### src/rtl/alu_share_ctrl.sv
// alu_share_ctrl: round-robin front end that time-shares one combinational
// 8-bit ALU among NUM_REQ requesters. One operation is in flight at a time:
// IDLE grants and registers the operands onto the ALU, ISSUE samples the ALU
// outputs, and RESP holds the tagged response until it is accepted.

module alu_share_ctrl #(
    parameter int NUM_REQ = 4,
    parameter int ID_W    = 2
) (
    input  logic                   clk,
    input  logic                   rst,

    // Requester side
    input  logic [NUM_REQ-1:0]     req_valid,
    output logic [NUM_REQ-1:0]     req_ready,
    input  logic [3*NUM_REQ-1:0]   req_opcode,
    input  logic [8*NUM_REQ-1:0]   req_a,
    input  logic [8*NUM_REQ-1:0]   req_b,

    // Shared response channel
    output logic                   rsp_valid,
    input  logic                   rsp_ready,
    output logic [ID_W-1:0]        rsp_id,
    output logic [15:0]            rsp_result,
    output logic                   rsp_flagC,
    output logic                   rsp_flagZ,

    // ALU side
    output logic [2:0]             alu_opcode,
    output logic [7:0]             alu_op1,
    output logic [7:0]             alu_op2,
    input  logic [15:0]            alu_result,
    input  logic                   alu_flagC,
    input  logic                   alu_flagZ,

    output logic                   busy
);

    typedef enum logic [1:0] {
        S_IDLE  = 2'd0,
        S_ISSUE = 2'd1,
        S_RESP  = 2'd2
    } state_t;

    state_t              r_state;
    state_t              w_state_nxt;

    logic [ID_W-1:0]     r_rr_ptr;
    logic [ID_W-1:0]     w_grant;
    logic [ID_W-1:0]     w_rr_nxt;
    logic [ID_W-1:0]     w_cand;
    logic                w_any;
    int                  w_idx;
    logic [NUM_REQ-1:0]  w_ready;

    logic [2:0]          w_sel_opcode;
    logic [7:0]          w_sel_a;
    logic [7:0]          w_sel_b;
    logic                w_carry_op;

    logic                r_rsp_valid;
    logic [ID_W-1:0]     r_rsp_id;
    logic [15:0]         r_rsp_result;
    logic                r_rsp_flagC;
    logic                r_rsp_flagZ;
    logic [2:0]          r_alu_opcode;
    logic [7:0]          r_alu_op1;
    logic [7:0]          r_alu_op2;

    // Rotating-priority search: first valid requester at or above rr_ptr, with wrap.
    always_comb begin
        // NOTE: every variable written here gets a default first, so no path can infer a latch.
        w_any   = 1'b0;
        w_grant = '0;
        w_idx   = 0;
        w_cand  = '0;
        for (int k = 0; k < NUM_REQ; k++) begin
            if (!w_any) begin
                w_idx = int'(r_rr_ptr) + k;
                if (w_idx >= NUM_REQ) begin
                    w_idx = w_idx - NUM_REQ;
                end
                w_cand = ID_W'(w_idx);
                if (req_valid[w_cand]) begin
                    w_any   = 1'b1;
                    w_grant = w_cand;
                end
            end
        end
    end

    // Pointer advances to the requester just after the winner, wrapping at NUM_REQ.
    assign w_rr_nxt = (int'(w_grant) == NUM_REQ - 1) ? '0 : w_grant + ID_W'(1);

    // Operand mux for the granted requester.
    assign w_sel_opcode = req_opcode[3*int'(w_grant) +: 3];
    assign w_sel_a      = req_a[8*int'(w_grant) +: 8];
    assign w_sel_b      = req_b[8*int'(w_grant) +: 8];

    // Only add (000) and subtract (001) produce a meaningful carry/borrow.
    assign w_carry_op = (r_alu_opcode[2:1] == 2'b00);

    // Accept strobe: one-hot to the winner while idle, held low during reset.
    always_comb begin
        w_ready = '0;
        if ((r_state == S_IDLE) && w_any && !rst) begin
            w_ready[w_grant] = 1'b1;
        end
    end

    // Next-state logic for the grant / issue / response sequence.
    always_comb begin
        w_state_nxt = r_state;
        case (r_state)
            S_IDLE:  if (w_any)     w_state_nxt = S_ISSUE;
            S_ISSUE:                w_state_nxt = S_RESP;
            S_RESP:  if (rsp_ready) w_state_nxt = S_IDLE;
            default:                w_state_nxt = S_IDLE;
        endcase
    end

    // State register.
    always_ff @(posedge clk or posedge rst) begin
        // NOTE: sequential state uses non-blocking assignments so every flop samples pre-edge values.
        if (rst) begin
            r_state <= S_IDLE;
        end else begin
            r_state <= w_state_nxt;
        end
    end

    // Datapath registers: grant capture, ALU sampling and response handshake.
    always_ff @(posedge clk or posedge rst) begin
        if (rst) begin
            r_rr_ptr     <= '0;
            r_rsp_valid  <= 1'b0;
            r_rsp_id     <= '0;
            r_rsp_result <= '0;
            r_rsp_flagC  <= 1'b0;
            r_rsp_flagZ  <= 1'b0;
            r_alu_opcode <= '0;
            r_alu_op1    <= '0;
            r_alu_op2    <= '0;
        end else begin
            case (r_state)
                S_IDLE: begin
                    if (w_any) begin
                        r_alu_opcode <= w_sel_opcode;
                        r_alu_op1    <= w_sel_a;
                        r_alu_op2    <= w_sel_b;
                        r_rsp_id     <= w_grant;
                        r_rr_ptr     <= w_rr_nxt;
                    end
                end
                S_ISSUE: begin
                    r_rsp_result <= alu_result;
                    r_rsp_flagZ  <= alu_flagZ;
                    r_rsp_flagC  <= w_carry_op ? alu_flagC : 1'b0;
                    r_rsp_valid  <= 1'b1;
                end
                S_RESP: begin
                    if (rsp_ready) begin
                        r_rsp_valid <= 1'b0;
                    end
                end
                default: begin
                    r_rsp_valid <= 1'b0;
                end
            endcase
        end
    end

    assign req_ready  = w_ready;
    assign rsp_valid  = r_rsp_valid;
    assign rsp_id     = r_rsp_id;
    assign rsp_result = r_rsp_result;
    assign rsp_flagC  = r_rsp_flagC;
    assign rsp_flagZ  = r_rsp_flagZ;
    assign alu_opcode = r_alu_opcode;
    assign alu_op1    = r_alu_op1;
    assign alu_op2    = r_alu_op2;
    assign busy       = (r_state != S_IDLE);

endmodule

### config.mk
export PLATFORM = ihp-sg13g2
export DESIGN_NAME = alu_share_ctrl
export DESIGN_NICKNAME = d
export VERILOG_FILES = /design/src/rtl/alu_share_ctrl.sv
export SDC_FILE = /design/constraint.sdc
export NUM_CORES = 1
export LEC_CHECK = 0
export BUFFER_PORTS_ARGS = -buffer_cell sg13g2_buf_2
export CORE_ASPECT_RATIO = 0.6
export CORE_MARGIN = 25
export CORE_UTILIZATION = 52
export DETAILED_ROUTE_END_ITERATION = 6
export HOLD_SLACK_MARGIN = 0.05
export PLACE_DENSITY_LB_ADDON = 0.15
export SYNTH_ARGS = -nofsm -noshare
export SYNTH_HDL_FRONTEND = slang
export SYNTH_SLANG_ARGS = --single-unit
### constraint.sdc
create_clock -name clk -period 2.1 [get_ports clk]
set_clock_uncertainty 0.05 [all_clocks]
set_input_delay 0.21 -clock clk [delete_from_list [all_inputs] [get_ports clk]]
set_output_delay 0.21 -clock clk [all_outputs]
set_load 0.005 [all_outputs]
# Yosys cells after proc, flatten, opt, wreduce, memory -nomap -nowiden
# Cells that the tools add are included.
# Widths: inputs -> output; s select.
dict set report word_totals {
  reg_bits 44
  inputBits 101
  output_inout_bits 45
  wordCells 87
}
dict set report classes {
  n_addsub 8
  multipliers 1
  magnitude_cmp 10
  n_eq_ne 5
  shift 3
  mux 39
  bitwise 1
  reduce_logical 10
}
# operator count
set op_table {}
lappend op_table {{$shiftx 32x6->8} 2}
lappend op_table {{$mux 2} 17}
lappend op_table {{$lt 2x3->1 const B} 5}
lappend op_table {{$mux 1} 14}
lappend op_table {{$shiftx 12x5->3} 1}
lappend op_table {{$ge 3x3->1 const B} 3}
lappend op_table {{$bmux 1 s2} 4}
lappend op_table {{$sub 2x1->2 const B} 4}
lappend op_table {{$add 2x2->3 const B} 2}
lappend op_table {{$pmux 2 s3} 1}
lappend op_table {{$reduce_and 2->1} 3}
lappend op_table {{$eq 2x1->1 const B} 2}
lappend op_table {{$logic_not 2->1} 2}
lappend op_table {{$mul 2x2->4 const A} 1}
lappend op_table {{$mux 4} 1}
lappend op_table {{$ne 2x2->1 const B} 2}
lappend op_table {{$add 2x1->3 const B} 1}
lappend op_table {{$ge 2x3->1 const B} 1}
lappend op_table {{$logic_and 1x1->1} 3}
lappend op_table {{$pmux 1 s3} 1}
lappend op_table {{$add 2x1->2 const B} 1}
lappend op_table {{$demux 1 s2} 1}
lappend op_table {{$eq 2x2->1 const B} 1}
lappend op_table {{$ge 2x1->1 const B} 1}
lappend op_table {{other kinds (3)} 3}

# Longest topological paths before layout
# Gate-level depths: netlist of run 1.
dict set report depth {
  word_depth 25
  ltp_mapped 8
  ltp_nobuf 6
}

# Least setup slack after synthesis of run 1
# No wires, ideal clock.
dict set report synth_timing {
  kind {flip-flop to flip-flop}
  start {register r_rr_ptr[1]}
  end {register r_alu_op1[0], in the netlist alu_op1[0]}
  setup_ns 0.119
  arrival_ns 0.971
  required_time_ns 1.931
  path_slack_ns 0.960
  stages_incl_launch_ff 9
  n_path_buf 3
  synth_period_minus_slack_ns 1.140
  cell_sequence {dfrbpq_1 > buf_8 > nand2_2 > a21oi_2 > or3_1 > buf_4 > buf_8 > mux2_1 > a21o_1}
}
dict set report synth_via {
  elab_chain_len 13
  elab_cells_between_ends 42
  classes_between {add/sub (7); order compare (4); shift (1); mux (29); reduce/logical (1)}
}
# element line
set synth_lines {}
lappend synth_lines {{from (decl)} 48} ;# logic [ID_W-1:0] r_rr_ptr;
lappend synth_lines {{from (signal assigned)} 152} ;# r_rr_ptr <= w_rr_nxt;
lappend synth_lines {{$add 2x1->3} 79} ;# w_idx = int'(r_rr_ptr) + k;
lappend synth_lines {{$ge 3x3->1 / $sub 2x1->2 (equally long branches)} {80, 81}}
lappend synth_lines {{$mux 2} 80} ;# if (w_idx >= NUM_REQ) begin
lappend synth_lines {{$mux 2} 78} ;# if (!w_any) begin
lappend synth_lines {{$bmux 1 s2} 84} ;# if (req_valid[w_cand]) begin
lappend synth_lines {{$mux 1 (not written as such)} 84}
lappend synth_lines {{$mux 2} 84}
lappend synth_lines {{$mux 2} 78}
lappend synth_lines {{$mux 2} 84}
lappend synth_lines {{$mux 2} 78}
lappend synth_lines {{$mux 2} 84}
lappend synth_lines {{$mux 2} 78}
lappend synth_lines {{$shiftx 32x6->8} 97} ;# assign w_sel_a = req_a[8*int'(w_grant) +: 8];
lappend synth_lines {{to (signal assigned)} 149} ;# r_alu_op1 <= w_sel_a;
lappend synth_lines {{to (decl)} 67} ;# logic [7:0] r_alu_op1;
# Several ways; a longest one is shown, not always the timed one. The select of a mux whose other input is x is not followed.
# A chain may end at the register's enable or synchronous reset.

# Final worst setup path of run 1
dict set report layout_timing {
  start {register r_state[0]}
  end {output port req_ready[3]}
}
dict set report layout_via {
  elab_chain_len 4
}
# element line
set layout_lines {}
lappend layout_lines {{from (decl)} 45} ;# state_t r_state;
lappend layout_lines {{from (signal assigned)} 128} ;# r_state <= w_state_nxt;
lappend layout_lines {{$logic_not 2->1} 106} ;# if ((r_state == S_IDLE) && w_any && !rst) begin
lappend layout_lines {{$logic_and 1x1->1 (2 in series)} 106}
lappend layout_lines {{$mux 4} 106}
lappend layout_lines {{to (decl)} 15} ;# output logic [NUM_REQ-1:0] req_ready,
# Every way passes these cells.

==> results.json, run 1 <==
{
  "drc": 0,
  "wl_metal3_mm": 6.236,
  "coreArea_sq_mm": 0.008963,
  "avgViaCountPerCell": 5.836,
  "num_antenna_cells": 0,
  "slew_headroom_pct": 75.58,
  "antenna_found_initial": 0,
  "wl_metal4_microns": 419,
  "synth_top_area_share_pct": 43.76,
  "crit_chain": "or2_1 > a21o_1 > buf_1 > buf_1 > nor3_1 > buf_2",
  "cp.required_ns": 1.84,
  "syn_inst": 318,
  "drive_gt1_share_pct": 32.71,
  "tap-cell-count": 0,
  "slowest_stage": "dfrbpq_1",
  "cpPeakStageDelay_ns": 0.22,
  "multi_input_area_sq_mm": 0.002473,
  "avgSynthCellArea_sq_um": 15.49,
  "h-tree-depth": 3,
  "synth.distinct_cells": 25,
  "syn_nets": 419,
  "ctsLongestPathBuffers": 2,
  "finalCriticalPeriod_ns": 1.652,
  "path_clk_slew_ns": 0.05,
  "synth_top_area_cell": "dfrbpq_1",
  "grt-ovfl-total": 0,
  "tightestPinTransition_ns": 0.6124,
  "grt_pass1_vias": 2944,
  "yosys-top-cells-area": "dfrbpq_1, mux2_1, a21oi_1",
  "vdd_drop_max_mv": 5.375,
  "cts-buffers-inserted": 9,
  "die_w_microns": 175.7,
  "fmax_mhz": 605.3,
  "metal2_length_mm": 7.598,
  "worst-path-buf-inv": 3,
  "reg2reg_slack_ns": 0.47,
  "io_pins": 146,
  "root_buffer": "buf_4",
  "drv_slew": 0,
  "row_count": 19,
  "hold_path.class": "in -> reg",
  "rsz0062_at_grt": "no",
  "synth-seq-cells": 44,
  "regArea_sq_mm": 0.002156,
  "cts_num_sinks": 44,
  "synth_area_sq_mm": 0.004926,
  "drv_fanout": 0,
  "grt_max_degree": 9,
  "totalWireLength_mm": 14.25,
  "yosys_warnings": 1,
  "grt_usage_pct": 8.497,
  "ys_seq_area_share_pct": 43.76,
  "portBuffers": 145,
  "cts_hold_buffers": 0,
  "drv_cap": 0,
  "p_leak_nw": 198.4,
  "power_density_mw_per_mm2": 603.7,
  "clock_latency_ns": 0.22,
  "path_delay_family": "buffers and inverters",
  "ant_nets": 0,
  "dp_hpwl_mm": 12.15,
  "area_growth_pct": 29.47,
  "crit_top_cell": "buf_1",
  "period_share_pct": 78.67,
  "num-nets-final": 582,
  "die_area_sq_mm": 0.02203,
  "setup_ws_ns": 0.4480,
  "setup_violations": 0,
  "fp.dieH_microns": 125.4,
  "firstDrtPassIters": 4,
  "globalplace.congestion": 0.5764,
  "vias": 2819,
  "endpoint_kind": "output port",
  "post_drt_wl_per_cell_microns": 29.51,
  "dp_slack_ns": 0.4417,
  "cp_max_fo": 8,
  "status": "complete, no violations",
  "grt_first_pass_wirelength_mm": 21.05,
  "drt_iter0_drc": 192,
  "fillers": 457,
  "ctsResizeCount": 0,
  "start_kind": "flop",
  "hold_viol": 0,
  "finalSetupTns_ns": 0,
  "cts_setup_buffers": 0,
  "cp.arrival_ns": 1.39,
  "start_util_pct": 54.96,
  "critical_path_class": "reg -> out",
  "cts_tree": "built"
}
kinds of logic after synthesis:
logic type,count (synthesis),synth area share (%)
AO/OA/AOI/OAI,106,21.06
buffers and inverters,31,6.041
flip-flops,44,43.76
multiplexers,31,11.42
AND/OR/NAND/NOR,106,17.72
Yosys cell counts (all sizes together):
| cell type | instances |
|---|---|
| nand3 | 9 |
| nor2b | 19 |
| inv | 7 |
| a22oi | 8 |
| o21ai | 41 |
| nand2b | 12 |
| or2 | 5 |
| nor3 | 4 |
| and2 | 1 |
| a21o | 14 |
| dfrbpq | 44 |
| nand2 | 24 |
| buf | 24 |
| or3 | 1 |
| mux2 | 31 |
| a21oi | 42 |
| nor2 | 30 |
| a221oi | 1 |
| nor4 | 1 |
worst paths after layout:
kind                              from            to  cells past startpoint
max                         r_state[0]  req_ready[3]                      6
min                          alu_flagC     rsp_flagC                      3
max reg2reg                r_rr_ptr[1]    alu_op1[0]                      7
min reg2reg                  rsp_id[0]     rsp_id[0]                      2
max in group asynchronous          rst     rsp_id[1]                      4
min in group asynchronous          rst    alu_op2[2]                      2
layer usage:
| layer | part of all wire, % | track usage [%] |
|---|---|---|
| Metal5 | 0 | 0 |
| Metal2 | 53 | 21.16 |
| Metal4 | 2.9 | 0.1837 |
| Metal3 | 44 | 13.55 |
state kept, by name, summed over array words and instances, names as in the netlist:
| register | flops |
|---|---|
| alu_op1 | 8 |
| r_rr_ptr | 2 |
| alu_opcode | 3 |
| rsp_id | 2 |
| r_state | 2 |
| rsp_flagC | 1 |
| alu_op2 | 8 |
| rsp_result | 16 |
| rsp_valid | 1 |
| rsp_flagZ | 1 |
power breakdown:
part	internal, mW	switching, mW
clock network	0.163	0.186
registers	1.71	0.146
logic	0.808	0.841
total	2.68	1.17
per-stage QoR:
step                      hold slack (ns)  cell area, sq um  util (%)  cells  total power, mW
after detailed placement           0.2260              6225     69.45    470            3.514
after global placement             0.2248              6225     69.45    470            3.459
after floorplan                    0.2199              4926         -    318            2.907
after global routing              0.09565              6378     71.15    483            4.107
final                              0.1097              6378     71.15    483            3.850
after CTS                          0.1037              6378     71.15    483            3.866
cell type report:
type	instances	area share, %
Clock buffer	9	2.048
Clock inverter	4	0.3414
Inverter	7	0.6259
Multi-Input combinational cell	243	38.78
Sequential cell	44	33.80
Timing Repair Buffer	176	24.41
placed cells by master, fill, tap and decap left out, types with 4 or more instances in the layout:
master and n:
buf_2 145, inv_1 10, mux2_1 31, dfrbpq_1 44, nor2_1 30, a21o_1 14
nor2b_1 19, nand3_1 9, or2_1 5, o21ai_1 41, buf_4 9, buf_1 30
a22oi_1 8, nand2b_1 12, nor3_1 4, a21oi_1 41, nand2_1 23
worst reg2reg max path, stage by stage, from the launching register on:
cell      delay [ns]
dfrbpq_1        0.22
buf_1           0.13
nand2b_1        0.11
a21oi_2         0.18
or3_1           0.23
buf_1           0.27
mux2_1          0.22
a21o_1          0.11
Power figures use the tool's default switching activity.
==> run 2, diff against run 1 <==
ABC_AREA = 1   (was unset)
CORE_UTILIZATION = 48   (was 52)
clock period = 1.7 ns   (was 2.1 ns; I/O delays follow)
==> run 2 against run 1 <==
Core utilization decreased by 1.1 points. Die area increased by 2.1%. First-iteration DRC count decreased by 4.7%. Sequential share of layout area decreased by 0.11 points. Critical path type is now reg -> reg.
==> results.json, run 2 <==
{
  "status": "complete, no violations",
  "metal2_length_mm": 6.660,
  "yosysMostFrequentCell": "nand3_1",
  "fin_area_sq_mm": 0.006403,
  "num_antenna_cells": 0,
  "synth_compound_area_share_pct": 4.752,
  "ys_seq_area_share_pct": 45.90,
  "grt_first_pass_wirelength_mm": 20.88,
  "clock_latency_ns": 0.22,
  "setup_violations": 0,
  "portBuffers": 145,
  "syn_nets": 410,
  "root_buffer": "buf_4",
  "synth_top_area_cell": "dfrbpq_1",
  "grt_usage_pct": 8.330,
  "synth_comb_area_leader": "simple AND/OR/NAND/NOR gates",
  "ant_nets": 0,
  "synth_area_sq_mm": 0.004696,
  "yosys_warnings": 1,
  "setup_ws_ns": 0.07140,
  "ys.flop_type": "dfrbpq_1",
  "firstDrtPassIters": 4,
  "drc": 0,
  "start_kind": "flop",
  "finalCriticalPeriod_ns": 1.629,
  "start_util_pct": 51.40,
  "postPlaceCellArea_sq_mm": 0.006102,
  "hold_viol": 0,
  "cts-buffers-inserted": 9,
  "dp_slack_ns": -0.09170,
  "fmax_mhz": 614.0,
  "avgSynthCellArea_sq_um": 15.20,
  "critical_path_class": "reg -> reg",
  "antenna_found_initial": 0,
  "tap-cell-count": 0,
  "dp_hpwl_mm": 11.83,
  "synth_common_cells": "nand3_1, dfrbpq_1, nor2b_1, nand2_1, a21oi_1",
  "globalplace.congestion": 0.6132,
  "synth-seq-cells": 44,
  "largest_register_ffs": 16,
  "coreArea_sq_mm": 0.009136,
  "post_drt_wl_per_cell_microns": 27.98,
  "final_cell_mix": "buf_2, nand3_1, dfrbpq_1, buf_1, nor2b_1",
  "synth.distinct_cells": 26,
  "io_pins": 146,
  "cp.required_ns": 1.75,
  "hold_path.class": "in -> reg",
  "die_w_microns": 177.7,
  "period_share_pct": 95.80,
  "syn_inst": 309,
  "totalWireLength_mm": 13.88,
  "drv_slew": 0,
  "vias": 2669,
  "num-nets-final": 595,
  "wl_metal4_microns": 149,
  "row_count": 19,
  "cp_max_fo": 8,
  "die_area_sq_mm": 0.02250,
  "path_clk_slew_ns": 0.04,
  "wl_metal3_mm": 7.069,
  "area_growth_pct": 36.36,
  "drt_iter0_drc": 183,
  "cp.arrival_ns": 1.68,
  "cts_num_sinks": 44,
  "rsz0062_at_grt": "yes",
  "muxShareOfSynthArea_pct": 6.569,
  "fp.dieH_microns": 126.6,
  "synth-xor-area-share_pct": 0.6182,
  "yosys-top-cells-area": "dfrbpq_1, nand3_1, nor2b_1",
  "drive_gt1_share_pct": 39.31,
  "final_core_util_pct": 70.09,
  "grt-ovfl-total": 0,
  "synth_top_area_share_pct": 45.90,
  "grt_pass1_vias": 3002,
  "drv_fanout": 0,
  "ctsLongestPathBuffers": 2,
  "layout_commonest_cell": "buf_2",
  "avgViaCountPerCell": 5.381,
  "slew_headroom_pct": 90.34,
  "tightestPinTransition_ns": 0.2421,
  "drv_cap": 0,
  "synth-simple-area-share_pct": 36.59,
  "h-tree-depth": 3,
  "endpoint_kind": "flop",
  "cts_tree": "built",
  "grt_max_degree": 9
}
[run 2: changes by cell type after synthesis, moves of 8 or more]
cell and delta:
nand3_1 +60, nor2b_1 +16, nor2_1 -18, a21oi_1 -21, nor2_2 +8, mux2_1 -14, a21o_1 -13, o21ai_1 -39
nand2_2 +8
[run 2: worst max-delay path, cell delays in order, from the launching register on]
cell,delay (ns)
dfrbpq_2,0.27
nor2_2,0.07
nor3_1,0.19
nor2_1,0.09
nand2_2,0.06
nand2_2,0.05
nand2_1,0.05
nand2_2,0.10
nor2_2,0.11
buf_1,0.10
buf_4,0.13
a21oi_1,0.07
nor2b_1,0.09
nor2b_1,0.06
[run 2: timing repair]
action,in CTS,in global routing
setup buffers,0,10
setup endpoints to repair,18,21
pin swaps,0,2
resized for setup,3,14
hold buffers,0,0
[run 2: cells by family (layout without fill, tap and decap cells)]
kind of cell           Yosys count  count (layout)
AND/OR/NAND/NOR                192             192
buffers and inverters           30             217
flip-flops                      44              44
XOR/XNOR                         2               2
multiplexers                    17              17
AO/OA/AOI/OAI                   24              24
[run 2: path summary, 6_finish.rpt]
path	startpoint	to	slack, ns	depth (start not counted)
worst min register to register	rsp_flagC	rsp_flagC	0.25	2
worst max register to register	r_rr_ptr[0]	alu_opcode[0]	0.07	13
worst max-delay path	r_rr_ptr[0]	alu_opcode[0]	0.07	13
max in group asynchronous	rst	rsp_result[3]	0.88	4
worst min-delay path	alu_flagC	rsp_flagC	0.08	3
min in group asynchronous	rst	alu_opcode[0]	0.17	2
[run 2: layer usage]
| metal | share of wire, % | GRT usage [%] |
|---|---|---|
| Metal5 | 0 | 0 |
| Metal2 | 48 | 18.46 |
| Metal3 | 51 | 15.18 |
| Metal4 | 1.1 | 0 |
[run 2: area by class of cell]
| class | count | area, sq um |
|---|---|---|
| Clock inverter | 4 | 21.77 |
| Clock buffer | 9 | 130.6 |
| Sequential cell | 44 | 2157 |
| Timing Repair Buffer | 191 | 1693 |
| Fill cell | 462 | 2732 |
| Multi-Input combinational cell | 235 | 2312 |
| Inverter | 13 | 88.91 |
[run 2: per-stage QoR]
stage / hold slack [ns] / std cells / setup TNS [ns]
4_1_cts: 0.06392 / 486 / 0
3_5_place_dp: 0.2299 / 473 / -0.6128
5_1_grt: 0.05783 / 496 / -0.1849
2_1_floorplan: 0.2254 / 309 / 0
6_report: 0.07747 / 496 / 0
3_3_place_gp: 0.2311 / 473 / 0
Power of run 2 is left out: the tool's default activity adds up to more than one toggle a clock period on the data nets, which glitch-free logic cannot reach.
==> run 3, diff against run 2 <==
BUFFER_PORTS_ARGS = unset   (was -buffer_cell sg13g2_buf_2)
CORE_UTILIZATION = 62   (was 48)
DONT_BUFFER_PORTS = 1   (was unset)
MAX_ROUTING_LAYER = Metal4   (was unset)
==> run 3 against run 2 <==
Design area fell by 15%. Core utilization rose by 5.7 points. Register-to-register slack improved by 0.02 ns. Largest cell class unchanged. Critical path depth rose by 1. First-iteration DRC count fell by 14%.
==> results.json, run 3 (same netlist as run 2, synthesis figures left out) <==
{
  "endpoint_kind": "flop",
  "cts_num_sinks": 44,
  "startpoint": "r_rr_ptr[0]",
  "slew_headroom_pct": 85.15,
  "wl_metal4_microns": 212,
  "crit_chain": "inv_8 > nor2_2 > or2_1 > nand2_2 > nor2b_2 > nor2_1 > nand2_1 > nand2_2 > nor2_2 > buf_2 > buf_2 > a21oi_1 > nor2b_1 > nor2b_1",
  "metal3_usage_pct": 15.37,
  "cp_max_fo": 8,
  "num-nets-final": 473,
  "portBuffers": 0,
  "reg2reg_slack_ns": 0.09,
  "drt_iter0_drc": 157,
  "metal2_length_mm": 6.447,
  "ctsLongestPathBuffers": 2,
  "reg2reg_from": "r_rr_ptr[0]",
  "fp.dieH_microns": 117.4,
  "path_clk_slew_ns": 0.05,
  "final_cell_mix": "nand3_1, dfrbpq_1, nor2b_1, buf_1, nand2_1",
  "rsz0062_at_grt": "yes",
  "setup_violations": 0,
  "drv_cap": 0,
  "metal2_usage_pct": 21.23,
  "fmax_mhz": 621.7,
  "worstReg2RegEnd": "alu_opcode[0]",
  "clock_latency_ns": 0.23,
  "drc": 0,
  "tap-cell-count": 0,
  "grt_usage_pct": 12.53,
  "grt-ovfl-total": 0,
  "row_count": 17,
  "drv_fanout": 0,
  "multi_input_area_sq_mm": 0.002301,
  "rr_worst_depth": 14,
  "regArea_sq_mm": 0.002157,
  "area_growth_pct": 15.96,
  "grt_max_degree": 9,
  "cp.depth": 14,
  "drive_gt1_share_pct": 14.71,
  "critical_path_class": "reg -> reg",
  "io_pins": 146,
  "start_kind": "flop",
  "final_core_util_pct": 75.76,
  "tightestPinTransition_ns": 0.3724,
  "vias": 2327,
  "cpPeakStageDelay_ns": 0.28,
  "start_util_pct": 65.34,
  "die_area_sq_mm": 0.01906,
  "crit_path_end": "alu_opcode[0]",
  "grt_first_pass_wirelength_mm": 18.66,
  "cts-buffers-inserted": 9,
  "wl_metal3_mm": 6.290,
  "drv_slew": 0,
  "num_antenna_cells": 0,
  "grt_pass1_vias": 2456,
  "status": "complete, no violations",
  "die_w_microns": 162.4,
  "firstDrtPassIters": 4,
  "avgViaCountPerCell": 6.222,
  "cp.arrival_ns": 1.67,
  "coreArea_sq_mm": 0.007187,
  "hold_viol": 0,
  "slowest_stage": "dfrbpq_2",
  "period_share_pct": 94.62,
  "grt.busiest_layer": "Metal2",
  "largest_register_ffs": 16,
  "totalWireLength_mm": 12.95,
  "globalplace.congestion": 0.8024,
  "antenna_found_initial": 0,
  "use_metal4_pct": 0.1887,
  "fillers": 330,
  "h-tree-depth": 3,
  "hold_path.class": "in -> reg",
  "post_drt_wl_per_cell_microns": 34.63,
  "finalCriticalPeriod_ns": 1.609,
  "dp_hpwl_mm": 10.53,
  "layout_commonest_cell": "nand3_1",
  "ant_nets": 0,
  "cts_tree": "built",
  "worst-path-buf-inv": 3,
  "path_delay_family": "simple AND/OR/NAND/NOR gates",
  "cp.required_ns": 1.76,
  "root_buffer": "buf_4"
}
## run 3: routing by layer
layer	vias to the layer above	part of all wire, %
Metal1	1192	-
Metal2	1082	50
Metal3	53	49
Metal4	0	1.6
Metal5	-	0
## run 3: repair_timing
item                                    in CTS  in global routing
hold endpoints to repair                    20                  0
pin swaps                                    0                  3
hold buffers                                19                  0
gates resized for setup                      1                 11
setup buffers                                0                 13
endpoints found under the setup margin       4                 21
## run 3: tightest hold or removal path, stage by stage
cell	delay, ns
nand2_1	0.04
nand3_1	0.04
nor2b_1	0.03
nor2b_1	0.04
## run 3: worst min-delay path by stage
stage | start | cells after the start | slack, ns | endpoint
floorplan | rsp_flagC | 2 | 0.23 | rsp_flagC
global placement | r_state[1] | 1 | 0.23 | rsp_valid
detailed placement | r_state[1] | 1 | 0.24 | rsp_valid
CTS | req_a[22] | 4 | 0.09 | alu_op1[6]
global route | req_a[14] | 3 | 0.10 | alu_op1[6]
finish | req_a[22] | 4 | 0.10 | alu_op1[6]
## run 3: stage by stage
step	worst slack (ns)	setup TNS, ns	area [sq um]	hold slack (ns)	std cells
2_1_floorplan	0.2579	0	4696	0.2254	309
3_5_place_dp	0.03571	0	4823	0.2433	329
4_1_cts	0.04264	0	5287	0.09284	361
5_1_grt	-0.05163	-0.2755	5445	0.1002	374
6_report	0.09138	0	5445	0.1045	374
3_3_place_gp	0.08966	0	4823	0.2343	329
## run 3: final cells by class
cell class | instances | share of cell area (%)
multi-input cells | 235 | 42.25
flip-flops and latches | 44 | 39.62
repair buffers | 69 | 13.76
clock buffers | 9 | 2.399
inverters | 13 | 1.566
clock inverters | 4 | 0.3999
Power of run 3 is left out for the same reason.
